## src/rtl/pipe_hazard_ctrl.sv

```systemverilog
// ---------------------------------------------------------------------------
// pipe_hazard_ctrl
//   Scheduler for the IF/ID and ID/EX stage registers. It detects load-use
//   hazards and jr redirects, and sequences the stalls, bubbles and flushes
//   they need. While data memory is busy it freezes the whole front end.
//
//   Optional feature macro: STALL_STATS_EN
//     defined   -> stall_cycles / flush_count are saturating counters.
//     undefined -> both ports are tied to 0 and no counter logic is built.
//
// Ports
//   clk, rst              clock (rising edge), asynchronous active-low reset
//   id_rs, id_rt          source fields of the instruction in ID
//   id_uses_rt            ID instruction reads rt
//   ex_dmem_alu           EX instruction is a load
//   ex_reg_wen            EX instruction writes the register file
//   ex_reg_des            EX destination select (1 = rd, 0 = rt)
//   ex_rt, ex_rd          EX register fields
//   ex_jr                 jr resolved in EX this cycle
//   mem_busy              data memory not ready; freeze pipe
//   pc_en, ifid_en        PC / IF/ID load enables
//   ifid_flush            IF/ID clear to NOP
//   idex_en, idex_flush   ID/EX load enable / clear to bubble
//   stall_cycles          cycles with pc_en = 0
//   flush_count           jr flushes taken
// ---------------------------------------------------------------------------
module pipe_hazard_ctrl #(
    parameter int REG_AW   = 5,
    parameter int LOAD_LAT = 1,
    parameter int STAT_W   = 16
) (
    input  logic              clk,
    input  logic              rst,
    input  logic [REG_AW-1:0] id_rs,
    input  logic [REG_AW-1:0] id_rt,
    input  logic              id_uses_rt,
    input  logic              ex_dmem_alu,
    input  logic              ex_reg_wen,
    input  logic              ex_reg_des,
    input  logic [REG_AW-1:0] ex_rt,
    input  logic [REG_AW-1:0] ex_rd,
    input  logic              ex_jr,
    input  logic              mem_busy,
    output logic              pc_en,
    output logic              ifid_en,
    output logic              ifid_flush,
    output logic              idex_en,
    output logic              idex_flush,
    output logic [STAT_W-1:0] stall_cycles,
    output logic [STAT_W-1:0] flush_count
);

    typedef enum logic [1:0] {
        S_RUN        = 2'd0,
        S_LOAD_STALL = 2'd1,
        S_MEM_WAIT   = 2'd2
    } state_t;

    localparam logic [2:0] CNT_INIT  = 3'(LOAD_LAT - 1);
    localparam bit         MULTI_LAT = (LOAD_LAT > 1);

    state_t            r_state, r_saved;
    logic [2:0]        r_cnt;

    state_t            w_nxt_state, w_nxt_saved, w_eff;
    logic [2:0]        w_nxt_cnt;
    logic [REG_AW-1:0] w_ex_dest;
    logic              w_lu;
    logic              w_pc_en, w_ifid_en, w_ifid_flush, w_idex_en, w_idex_flush;

    assign w_ex_dest = ex_reg_des ? ex_rd : ex_rt;
    assign w_lu      = ex_dmem_alu & ex_reg_wen & (w_ex_dest != '0) &
                       ((w_ex_dest == id_rs) | (id_uses_rt & (w_ex_dest == id_rt)));

    // ---------------- state registers ----------------
    always_ff @(posedge clk or negedge rst) begin
        if (!rst) begin
            r_state <= S_RUN;
            r_saved <= S_RUN;
            r_cnt   <= 3'd0;
        end else begin
            r_state <= w_nxt_state;
            r_saved <= w_nxt_saved;
            r_cnt   <= w_nxt_cnt;
        end
    end

    // ---------------- next state / outputs ----------------
    always_comb begin
        w_nxt_state  = r_state;
        w_nxt_saved  = r_saved;
        w_nxt_cnt    = r_cnt;
        w_pc_en      = 1'b1;
        w_ifid_en    = 1'b1;
        w_ifid_flush = 1'b0;
        w_idex_en    = 1'b1;
        w_idex_flush = 1'b0;

        // Leaving MEM_WAIT behaves exactly like the state that was frozen,
        // so the pending bubble count resumes where it stopped.
        w_eff = (r_state == S_MEM_WAIT) ? r_saved : r_state;

        if (mem_busy) begin
            w_pc_en     = 1'b0;
            w_ifid_en   = 1'b0;
            w_idex_en   = 1'b0;
            w_nxt_state = S_MEM_WAIT;
            if (r_state != S_MEM_WAIT)
                w_nxt_saved = r_state;
        end else begin
            case (w_eff)
                S_LOAD_STALL: begin
                    // EX holds a bubble here, so jr cannot be resolving
                    w_pc_en      = 1'b0;
                    w_ifid_en    = 1'b0;
                    w_idex_flush = 1'b1;
                    w_nxt_cnt    = r_cnt - 3'd1;
                    w_nxt_state  = (r_cnt == 3'd1) ? S_RUN : S_LOAD_STALL;
                end
                default: begin
                    w_nxt_state = S_RUN;
                    if (ex_jr) begin
                        w_ifid_flush = 1'b1;
                        w_idex_flush = 1'b1;
                    end else if (w_lu) begin
                        w_pc_en      = 1'b0;
                        w_ifid_en    = 1'b0;
                        w_idex_flush = 1'b1;
                        w_nxt_cnt    = CNT_INIT;
                        w_nxt_state  = MULTI_LAT ? S_LOAD_STALL : S_RUN;
                    end
                end
            endcase
        end
    end

    // While reset is held the pipe free-runs with no flushes.
    assign pc_en      = ~rst | w_pc_en;
    assign ifid_en    = ~rst | w_ifid_en;
    assign idex_en    = ~rst | w_idex_en;
    assign ifid_flush =  rst & w_ifid_flush;
    assign idex_flush =  rst & w_idex_flush;

`ifdef STALL_STATS_EN
    logic [STAT_W-1:0] r_stall_cycles, r_flush_count;

    always_ff @(posedge clk or negedge rst) begin
        if (!rst) begin
            r_stall_cycles <= '0;
            r_flush_count  <= '0;
        end else begin
            if (!w_pc_en && (r_stall_cycles != '1))
                r_stall_cycles <= r_stall_cycles + 1'b1;
            if (w_ifid_flush && (r_flush_count != '1))
                r_flush_count <= r_flush_count + 1'b1;
        end
    end

    assign stall_cycles = r_stall_cycles;
    assign flush_count  = r_flush_count;
`else
    assign stall_cycles = '0;
    assign flush_count  = '0;
`endif

endmodule

```

## config.mk

```make
export PLATFORM = asap7
export DESIGN_NAME = pipe_hazard_ctrl
export DESIGN_NICKNAME = d
export VERILOG_FILES = /design/src/rtl/pipe_hazard_ctrl.sv
export SDC_FILE = /design/constraint.sdc
export NUM_CORES = 1
export LEC_CHECK = 0
export ABC_AREA = 1
export BUFFER_PORTS_ARGS = -buffer_cell BUFx2_ASAP7_75t_R
export CAP_MARGIN = 20
export CORE_ASPECT_RATIO = 1.2
export CORE_MARGIN = 1
export CORE_UTILIZATION = 40
export CORNER = TC
export CTS_CLUSTER_SIZE = 12
export DETAILED_ROUTE_END_ITERATION = 8
export PLACE_DENSITY = 0.71
export SETUP_SLACK_MARGIN = 5.0
export SLEW_MARGIN = 20
export SYNTH_ARGS = -nofsm -noshare
export SYNTH_HDL_FRONTEND = slang
export SYNTH_SLANG_ARGS = --single-unit
```

## constraint.sdc

```tcl
# times in ps, capacitances in fF
create_clock -name clk -period 705 [get_ports clk]
set_input_delay 35.25 -clock clk [delete_from_list [all_inputs] [get_ports clk]]
set_output_delay 35.25 -clock clk [all_outputs]
set_load 10 [all_outputs]
```

==> results of run 1 <==
-- Yosys cell counts --
cell type     n
AND2x2        2
AND2x4        1
AND3x1        2
AND4x1        1
AO21x1        4
AO21x2        1
AOI21x1      12
BUFx12f       1
BUFx2        34
BUFx6f        1
DFFASRHQNx1   7
INVx1        30
INVx4         1
NAND2x1      24
NAND2x2       8
NAND3x1       3
NOR2x1       16
NOR3x1        2
OA22x2        1
OAI21x1      12
OR2x2         1
OR3x1         1
TIEHIx1       1
TIELOx1       1
XOR2x2        2
-- cells in the final DEF (no fill, tap or decap), types with 2 or more instances in the layout --
master       instances
DFFASRHQNx1          7
NAND2x2              8
INVx1               30
TIEHIx1              7
BUFx2               37
NAND3x1              3
OAI21x1             12
AOI21x1             12
NOR2x1              16
AND2x2               2
TIELOx1             32
AO21x1               4
AND3x1               2
NOR3x1               2
XOR2x2               2
NAND2x1             24
-- routing by layer --
metal	up-vias	wire [um]
M7	-	0
M6	0	0
M5	0	28
M4	43	37
M3	77	135
M2	571	85
M1	515	-
-- kinds of logic (layout without fill, tap and decap cells) --
family                 count (synthesis)  in the layout  share of synthesized area
AO/OA/AOI/OAI                         30             30                      0.200
XOR/XNOR                               2              2                     0.0189
buffers and inverters                 67             68                      0.252
flip-flops                             7              7                      0.156
other                                  2             39                    0.00515
AND/OR/NAND/NOR                       61             61                      0.367
-- how the worst min path moves through the flow --
stage,start,endpoint,slack (ps),cells past startpoint
3_5_place_dp,rst,r_saved[0],38,1
5_1_grt,mem_busy,r_state[1],10,1
3_3_place_gp,rst,r_saved[0],37,1
6_report,mem_busy,r_state[1],11,1
4_1_cts,mem_busy,r_state[1],10,1
2_1_floorplan,rst,r_cnt[0],14,0
-- registers in the layout, indices dropped and copies added (netlist names) --
name and count:
r_state 2, r_saved 2, r_cnt 3
-- critical path: stages --
cell	delay, ps
BUFx2	54
INVx4	30
NOR2x1	28
OAI21x1	15
NAND2x1	17
NOR2x1	14
NAND3x1	18
AOI21x1	18
AOI21x1	28
AO21x2	28
BUFx2	37
-- what timing repair did --
item / in CTS / in global routing
hold buffers: 1 / 0
endpoints found under the hold margin: 7 / 0
setup endpoints to repair: 0 / 0
setup buffers: 0 / 0
-- report_power, final --
group | internal [uW] | total [uW] | switching, uW
Sequential | 13.3 | 16.0 | 2.69
Combinational | 13.1 | 43.9 | 30.8
Clock | 5.70 | 9.90 | 4.21
-- layout make-up --
class / instances / area, um2 / share of cell area
Tie cell: 39 / 1.71 / 0.0856
Sequential cell: 7 / 2.65 / 0.133
Tap cell: 52 / 1.52 / 0.0761
Inverter: 31 / 1.40 / 0.0702
Clock buffer: 4 / 0.292 / 0.0146
Multi-Input combinational cell: 93 / 9.96 / 0.500
Timing Repair Buffer: 33 / 2.41 / 0.121
-- metrics by stage --
stage / area (um2) / setup slack [ps] / hold WS (ps) / utilization / total power (uW)
finish: 19.9 / 342 / 11.3 / 0.482 / 69.8
global route: 19.9 / 329 / 10.4 / 0.482 / 72.3
CTS: 19.9 / 341 / 10.3 / 0.482 / 70.2
detailed placement: 19.6 / 341 / 37.7 / 0.474 / 60.1
global placement: 19.6 / 344 / 37.5 / 0.474 / 59.8
floorplan: 18.6 / 383 / 14.1 / - / 57.7
==> impl_results.md, run 1 <==
- TritonCTS clock tree: done
- M3 GRT Util: 0.104
- Peak Freq: between 2000 and 3000 MHz
- Layout overhead on the synthesized area: 17.3%
- Static Leak: roughly 0.012 uW
- Per-cell routed wire length: 1.11 um
- Area share of the largest cell type after synthesis: 0.156
- Vias post-DR: 1206
- Reg2Reg Depth: 7
- Starting density of the core: 0.411
- Reg2reg end: r_cnt[1]
- Non-filler instance count after layout: ~260
- Fin crit period: 363 ps
- Number of DRC markers in iteration 0: 3
- M4 global-route usage: 0.0341
- Clk buf depth: 2
- CP Data Required Time: roughly 670 ps
- PD cells: 3500 mW/mm2
- Post-cts resize count: 0
- Leading area contributor after synthesis: DFFASRHQNx1
- Synthesis-stage register bit count: 7
- DP HPWL: 267 um
- Std cell rows: 26
- M2 Resource Use GR: 0.0830
- Largest net degree at the start of global routing: 17
- Final Hold Viols: 0
- Fraction of layout cells with a size suffix above 1: 0.261
- DRT antenna net count: 0
- Core area: 41.3 um2
- Main area contributors after synthesis: DFFASRHQNx1 16%, BUFx2 15%, NAND2x1 12%
- Layout Nets: roughly 240
- Vias per cell: about 4.7
- Worst Setup EP: ifid_en
- Worst slew pin tran: about 100 ps
- Crit path kind: primary input to output port
- Max_cap viols: 0
- Initial DRT Pass Iterations: 2
- Top-level port count: 65
- ANT cells: 0
- Library cells used by synthesis: 25
- Synth warnings: 1
- Crit. End Element: output port
- Worst hold path type: primary input to register
- # port buffers: 32
- Worst-path fanout max: 16
- Final setup viols: 0
- Post-Syn Area: ~17 um2
- Worst R2R Setup Slack: roughly 450 ps
- CTS Sinks: 7
- Maximum VDD drop: between 0.0015 and 0.002 V
- Slew Limit Fails: 0
- Filler cells: 245
- Global-route wire length before repair: 486 um
- RSZ-0062 raised after global routing: no
- Most crowded layer after global routing: M3
- Vias in the first global route: ~1300
- DRC violations left: 0
- Worst reg2reg startpoint: r_state[1]
- Register area share after synthesis: 0.156
- Placer Congestion: 0.486
- CTS clk-pin slew, worst paths: ~15 ps
- Total GRT Usage: 0.0517
- Avg Cell Area, Syn: 0.101 um2
- Fin crit share: 0.514
- Beginning of the critical path: ex_reg_des
- Syn Inst Count: around 170
- Total gr overflow: 0
- Die area: between 70 and 80 um2
- H-tree depth: 1
- TritonCTS buffer count: 3
- Worst-Skew Late Latency: 37 ps
- Root Driver: BUFx2
- CP Data Arrival Time: approximately 330 ps
- Critical path startpoint category: primary input
- DIE HEIGHT: approximately 9.1 um
- Placed cell count: between 200 and 300
- Clk_skew: about 1.9 ps
- Status: complete, no violations
- Chip width: just under 8 um
- Drt total wl: 288 um
- Relative slew margins: 0.680
- Setup TNS: 0 ps
(Power assumes the default switching activity.)
==> run 2, diff against run 1 <==
--- a/config.mk
+++ b/config.mk
@@ -5,16 +5,16 @@
 export SDC_FILE = /design/constraint.sdc
 export NUM_CORES = 1
 export LEC_CHECK = 0
-export ABC_AREA = 1
+export ABC_AREA = 0
 export BUFFER_PORTS_ARGS = -buffer_cell BUFx2_ASAP7_75t_R
 export CAP_MARGIN = 20
 export CORE_ASPECT_RATIO = 1.2
 export CORE_MARGIN = 1
-export CORE_UTILIZATION = 40
+export CORE_UTILIZATION = 39
 export CORNER = TC
 export CTS_CLUSTER_SIZE = 12
 export DETAILED_ROUTE_END_ITERATION = 8
-export PLACE_DENSITY = 0.71
+export PLACE_DENSITY = 0.78
 export SETUP_SLACK_MARGIN = 5.0
 export SLEW_MARGIN = 20
 export SYNTH_ARGS = -nofsm -noshare
==> constraint.sdc (replaced) <==
# times in ps, capacitances in fF
create_clock -name clk -period 320 [get_ports clk]
set_input_delay 16 -clock clk [delete_from_list [all_inputs] [get_ports clk]]
set_output_delay 16 -clock clk [all_outputs]
set_load 10 [all_outputs]
==> impl_results.md, run 2 <==
- Fin crit share: 0.909
- RSZ-0062 raised after global routing: no (unchanged)
- Post-cts resize count: 0 (unchanged)
- Total gr overflow: 0 (unchanged)
- FF/Latch Area: 2.65 um2 (unchanged)
- Total Power: 99.2 uW (was 69.8 uW)
- CP Data Arrival Time: 275 ps (was 327 ps)
- DRT antenna net count: 0 (unchanged)
- Crit path kind: register to output port (was primary input to output port)
- Leading area contributor after synthesis: DFFASRHQNx1 (unchanged)
- Status: complete, no violations (unchanged)
- Layout overhead on the synthesized area: 27.6% (was 17.3%)
- Relative slew margins: 0.818 (was 0.680)
- Die area: 56.6 um2 (was 72.6 um2)
- Area share of the largest cell type after synthesis: 0.223 (was 0.156)
- Fin crit period: just under 300 ps
- # port buffers: 32 (unchanged)
- Placer Congestion: 0.526 (was 0.486)
- Synthesis-stage register bit count: 7 (unchanged)
- Maximum VDD drop: 0.00295 V (was 0.00165 V)
- Post-Syn Area: 11.9 um2 (was 17.0 um2)
- Most frequent cell after synthesis: BUFx2 (unchanged)
- Placed cell count: 189 (was 254)
- Initial DRT Pass Iterations: 2 (unchanged)
- Avg Cell Area, Syn: 0.108 um2 (was 0.101 um2)
- Most used flip-flop cell after synthesis: DFFASRHQNx1 (unchanged)
- Most common cell after layout, fill and taps aside: BUFx2 (unchanged)
- CP Data Required Time: 304 ps (was 670 ps)
- Max reg flops: 3 (unchanged)
- Async set-or-reset flop fraction in the synthesized netlist: 1.00 (unchanged)
- Static Leak: 0.0103 uW (was 0.0120 uW)
- Post-route cell area: 15.2 um2 (was 19.9 um2)
- Worst hold path type: primary input to register (unchanged)
- Total GRT Usage: 0.0557 (was 0.0517)
- Vias in the first global route: 972 (was 1284)
- Critical path startpoint category: register (was primary input)
- Placed cell area: 14.7 um2 (was 19.6 um2)
- Fraction of layout cells with a size suffix above 1: 0.421 (was 0.261)
- CTS Sinks: 7 (unchanged)
- DRC violations left: 0 (unchanged)
- Root Driver: BUFx2 (unchanged)
- Vias post-DR: 935 (was 1206)
- Library cells used by synthesis: 24 (was 25)
- DIE HEIGHT: 8.05 um (was 9.14 um)
- Final setup viols: 0 (unchanged)
- Slew Limit Fails: 0 (unchanged)
- Register area share after synthesis: 0.223 (was 0.156)
- Clk_skew: 2.40 ps (was 1.91 ps)
- ANT cells: 0 (unchanged)
- Syn Inst Count: 110 (was 169)
- TritonCTS buffer count: 3 (unchanged)
- Largest Register: r_cnt (unchanged)
- Top-level port count: 65 (unchanged)
- Multi-input combinational cell area: 6.15 um2 (was 9.96 um2)
- Non-filler instance count after layout: 196 (was 259)
- Worst-path fanout max: 9 (was 16)
- Final Hold Viols: 0 (unchanged)
- Vias per cell: 4.77 (was 4.66)
- PD cells: 6540 mW/mm2 (was 3500 mW/mm2)
- Clk buf depth: 2 (unchanged)
- Layout Nets: 181 (was 236)
- Most frequent cells in the layout: 39 x BUFx2, 32 x TIELOx1, 10 x INVx1, 10 x AO21x1, 10 x XNOR2x2 (was 37 x BUFx2, 32 x TIELOx1, 30 x INVx1, 24 x NAND2x1, 16 x NOR2x1)
- Max_cap viols: 0 (unchanged)
- Starting density of the core: 0.403 (was 0.411)
- Worst-Skew Late Latency: 37 ps (about the same)
- Setup TNS: 0 ps (unchanged)
- Core area: 29.5 um2 (was 41.3 um2)
- Largest net degree at the start of global routing: 11 (was 17)
- Filler cells: 183 (was 245)
- Worst slew pin tran: 58.4 ps (was 102 ps)
- Chip width: 7.04 um (was 7.95 um)
- Per-cell routed wire length: 1.26 um (was 1.11 um)
- Peak Freq: about 3400 MHz
- CTS clk-pin slew, worst paths: 15 ps (about the same)
- H-tree depth: 1 (unchanged)
- Std cell rows: 22 (was 26)
- TritonCTS clock tree: done (unchanged)
- DP HPWL: 221 um (was 267 um)
- Global-route wire length before repair: 408 um (was 486 um)
- Regs by FF count: r_cnt x3, r_saved x2, r_state x2 (unchanged)
- Drt total wl: 246 um (was 288 um)
- Synth warnings: 1 (unchanged)
- Commonest cells in the netlist: 35 x BUFx2, 10 x AO21x1, 10 x INVx1, 10 x XNOR2x2, 7 x DFFASRHQNx1 (was 34 x BUFx2, 30 x INVx1, 24 x NAND2x1, 16 x NOR2x1)
- Number of DRC markers in iteration 0: 9 (was 3)
- Crit. End Element: output port (unchanged)
- Main area contributors after synthesis: DFFASRHQNx1 22%, BUFx2 21%, XNOR2x2 13% (was DFFASRHQNx1 16%, BUFx2 15%, NAND2x1 12%)
[run 2: changes by cell type after synthesis, sizes merged, moves of 10 or more]
cell / previous run / this run
NAND2: 32 / 4
OAI21: 12 / 1
NOR2: 16 / 5
XNOR2: 0 / 10
AOI21: 12 / 0
INV: 31 / 10
[run 2: final timing paths]
| check | startpoint | endpoint | slack [ps] | cells after the start |
|---|---|---|---|---|
| max | r_state[1] | pc_en | 29 | 7 |
| min | mem_busy | r_state[1] | 12 | 2 |
| max reg2reg | r_state[1] | r_cnt[0] | 90 | 6 |
| min reg2reg | r_saved[1] | r_saved[1] | 59 | 1 |
| max in group asynchronous | rst | r_saved[0] | 287 | 3 |
| min in group asynchronous | rst | r_cnt[0] | 14 | 3 |
[run 2: what timing repair did]
| action | in CTS | in global routing |
|---|---|---|
| setup buffers | 0 | 0 |
| endpoints found under the hold margin | 8 | 0 |
| hold buffers | 3 | 0 |
| endpoints found under the setup margin | 0 | 0 |
[run 2: final cells by class]
class                      count  area share
tie                           39       0.113
multi-input combinational     56       0.406
clock buffer                   4      0.0192
sequential                     7       0.175
inverter                      10      0.0288
tap                           44      0.0846
timing repair buffer          36       0.174
[run 2: logic make-up after synthesis]
| family | after synthesis | share of synthesized area |
|---|---|---|
| buffers and inverters | 45 | 0.252 |
| AND/OR/NAND/NOR | 27 | 0.215 |
| XOR/XNOR | 10 | 0.135 |
| flip-flops | 7 | 0.223 |
| other | 2 | 0.00736 |
| AO/OA/AOI/OAI | 19 | 0.168 |
[run 2: metal layers]
| metal | routed length [um] | part of all wire | global-route usage |
|---|---|---|---|
| M7 | 0 | 0 | 0 |
| M6 | 0 | 0 | 0 |
| M5 | 19 | 0.077 | 0.0275 |
| M2 | 68 | 0.28 | 0.0824 |
| M3 | 113 | 0.46 | 0.110 |
| M4 | 44 | 0.18 | 0.0566 |
[run 2: power by group]
part / total, uW / switching [uW] / internal, uW
Sequential: 20.7 / 0.930 / 19.8
Combinational: 56.3 / 39.6 / 16.7
Clock: 22.2 / 9.61 / 12.6
Total: 99.2 / 50.1 / 49.0
[run 2: critical path: stages, from the launching register on]
cell	delay, ps
DFFASRHQNx1	71
INVx1	15
AND4x1	31
AO21x1	20
BUFx3	28
AO21x1	22
OAI21x1	12
BUFx2	38
[run 2: stage by stage]
stage                     hold slack [ps]  utilization  worst slack (ps)
final                                11.9        0.514              29.1
after global routing                 9.47        0.514              19.5
after CTS                            12.0        0.514              28.6
after detailed placement             19.1        0.497              37.6
after global placement               18.8        0.497              41.0
after floorplan                     -5.16            -              24.1
==> run 3, diff against run 2 <==
--- a/config.mk
+++ b/config.mk
@@ -10,11 +10,10 @@
 export CAP_MARGIN = 20
 export CORE_ASPECT_RATIO = 1.2
 export CORE_MARGIN = 1
-export CORE_UTILIZATION = 39
+export CORE_UTILIZATION = 30
 export CORNER = TC
 export CTS_CLUSTER_SIZE = 12
 export DETAILED_ROUTE_END_ITERATION = 8
-export PLACE_DENSITY = 0.78
 export SETUP_SLACK_MARGIN = 5.0
 export SLEW_MARGIN = 20
 export SYNTH_ARGS = -nofsm -noshare
==> impl_results.md, run 3 (synthesis results as in run 2) <==
- Global-route wire length before repair: 436 um (was 408 um)
- Worst-Skew Late Latency: 38 ps (was 37 ps)
- Crit. End Element: output port (unchanged)
- Clk buf depth: 2 (unchanged)
- Regs by FF count: r_cnt x3, r_saved x2, r_state x2 (unchanged)
- Max reg flops: 3 (unchanged)
- H-tree depth: 1 (unchanged)
- Top-level port count: 65 (unchanged)
- Post-CTS setup buffers: 0 (unchanged)
- Dpl ws: 38.4 ps (was 37.6 ps)
- CTS clk-pin slew, worst paths: 15 ps (about the same)
- CTS Sinks: 7 (unchanged)
- Worst reg2reg startpoint: r_state[1] (unchanged)
- TritonCTS clock tree: done (unchanged)
- Largest Register: r_cnt (unchanged)
- Largest net degree at the start of global routing: 11 (unchanged)
- Placed cell count: 195 (was 189)
- Filler cells: 227 (was 183)
- Vias in the first global route: 973 (was 972)
- Number of DRC markers in iteration 0: 11 (was 9)
- Post-cts resize count: 0 (unchanged)
- DRT antenna net count: 0 (unchanged)
- Max_cap viols: 0 (unchanged)
- DIE HEIGHT: 8.89 um (was 8.05 um)
- Final setup viols: 0 (unchanged)
- Critical path startpoint category: register (unchanged)
- CP dominant cell by count: AO21x1 (unchanged)
- ANT cells: 0 (unchanged)
- Min-Delay Startpoint: mem_busy (unchanged)
- Fin crit share: 0.915 (was 0.909)
- Total GRT Usage: 0.0498 (was 0.0557)
- Reg2reg end: r_cnt[0] (unchanged)
- Total Power: 100 uW (was 99.2 uW)
- Status: complete, no violations (unchanged)
- Crit path kind: register to output port (unchanged)
- Layout Nets: 181 (unchanged)
- Cts hold-fix bufs: 3 (unchanged)
- Std cell rows: 25 (was 22)
- Drt total wl: 272 um (was 246 um)
- Util after Layout: 0.401 (was 0.514)
- M2 Resource Use GR: 0.0834 (was 0.0824)
- Maximum VDD drop: 0.00197 V (was 0.00295 V)
- Most common cell after layout, fill and taps aside: BUFx2 (unchanged)
- Chip width: 7.75 um (was 7.04 um)
- Clk_skew: 2.41 ps (was 2.40 ps)
- Static Leak: 0.0103 uW (unchanged)
- Core area: 38.3 um2 (was 29.5 um2)
- Worst R2R Setup Slack: 90 ps (about the same)
- CP peak stage delay: 71 ps (about the same)
- PnR worst setup slack: 27.1 ps (was 29.1 ps)
- WHS Endpoint: r_state[1] (unchanged)
- RSZ-0062 raised after global routing: no (unchanged)
- DP HPWL: 239 um (was 221 um)
- Cell Chain, Critical Path: INVx1 > AND4x1 > AO21x1 > BUFx3 > AO21x1 > OAI21x1 > BUFx2 (unchanged)
- # port buffers: 32 (unchanged)
- CP Data Arrival Time: 277 ps (was 275 ps)
- Per-cell routed wire length: 1.35 um (was 1.26 um)
- Hold Path Depth: 2 (unchanged)
- Placer Congestion: 0.514 (was 0.526)
- DRC violations left: 0 (unchanged)
- Initial DRT Pass Iterations: 4 (was 2)
- Fraction of layout cells with a size suffix above 1: 0.421 (unchanged)
- Reg2Reg Depth: 6 (unchanged)
- Die area: 68.9 um2 (was 56.6 um2)
- Slew Limit Fails: 0 (unchanged)
- Starting density of the core: 0.310 (was 0.403)
- Setup TNS: 0 ps (unchanged)
- TritonCTS buffer count: 3 (unchanged)
- CP Data Required Time: 304 ps (about the same)
- Relative slew margins: 0.812 (was 0.818)
- Layout overhead on the synthesized area: 29.1% (was 27.6%)
- Root Driver: BUFx2 (unchanged)
- Non-filler instance count after layout: 202 (was 196)
- M4 global-route usage: 0.0390 (was 0.0566)
- Worst slew pin tran: 60.0 ps (was 58.4 ps)
- M3 GRT Util: 0.0886 (was 0.110)
- Vias post-DR: 924 (was 935)
- Worst-path fanout max: 9 (unchanged)
- Fin crit period: 293 ps (was 291 ps)
- Vias per cell: 4.57 (was 4.77)
- Slowest stage cell, crit path: DFFASRHQNx1 (unchanged)
- Most crowded layer after global routing: M3 (unchanged)
- Total gr overflow: 0 (unchanged)
- Peak Freq: 3410 MHz (was 3440 MHz)
- PD cells: 6520 mW/mm2 (was 6540 mW/mm2)
- Final Hold Viols: 0 (unchanged)
- Worst hold path type: primary input to register (unchanged)
- Most frequent cells in the layout: 39 x BUFx2, 32 x TIELOx1, 10 x INVx1, 10 x AO21x1, 10 x XNOR2x2 (unchanged)
## run 3: metal layers
metal  vias up  wire, um
M3          84       120
M1         370         -
M6           0         0
M5           0        27
M7           -         0
M2         435        83
M4          35        41
## run 3: where the power goes
| part | leakage (uW) | switching, uW | internal [uW] |
|---|---|---|---|
| logic | 0.00880 | 39.8 | 16.7 |
| registers | 0.00122 | 0.936 | 19.8 |
| clock network | 0.000273 | 10.2 | 12.6 |
## run 3: worst max path at each step
stage                          start         end  slack, ps  cells after the start
after floorplan             ex_rd[1]       pc_en         24                      8
after global placement    ex_reg_des  idex_flush         40                      9
after detailed placement  ex_reg_des  idex_flush         38                      9
after CTS                 r_state[1]       pc_en         28                      7
after global routing      r_state[1]       pc_en         19                      7
final                     r_state[1]       pc_en         27                      7
## run 3: layout make-up
class / instances / area, um2 / share of cell area
clock buffer: 4 / 0.292 / 0.0190
inverter: 10 / 0.437 / 0.0285
multi-input combinational: 56 / 6.15 / 0.401
sequential: 7 / 2.65 / 0.173
tap: 50 / 1.46 / 0.0951
tie: 39 / 1.71 / 0.111
timing repair buffer: 36 / 2.64 / 0.172
## run 3: worst max-delay path, delay by kind of cell, from the launching register on
| family | cells | cell delay [ps] |
|---|---|---|
| AO/OA/AOI/OAI | 3 | 53 |
| flip-flops | 1 | 71 |
| AND/OR/NAND/NOR | 1 | 31 |
| buffers and inverters | 3 | 81 |
## run 3: per-stage QoR
step,instance area [um2],hold slack [ps]
4_1_cts,15.3,10.8
3_3_place_gp,14.8,19.4
2_1_floorplan,13.5,-5.16
3_5_place_dp,14.8,19.5
5_1_grt,15.3,11.1
6_report,15.3,11.6
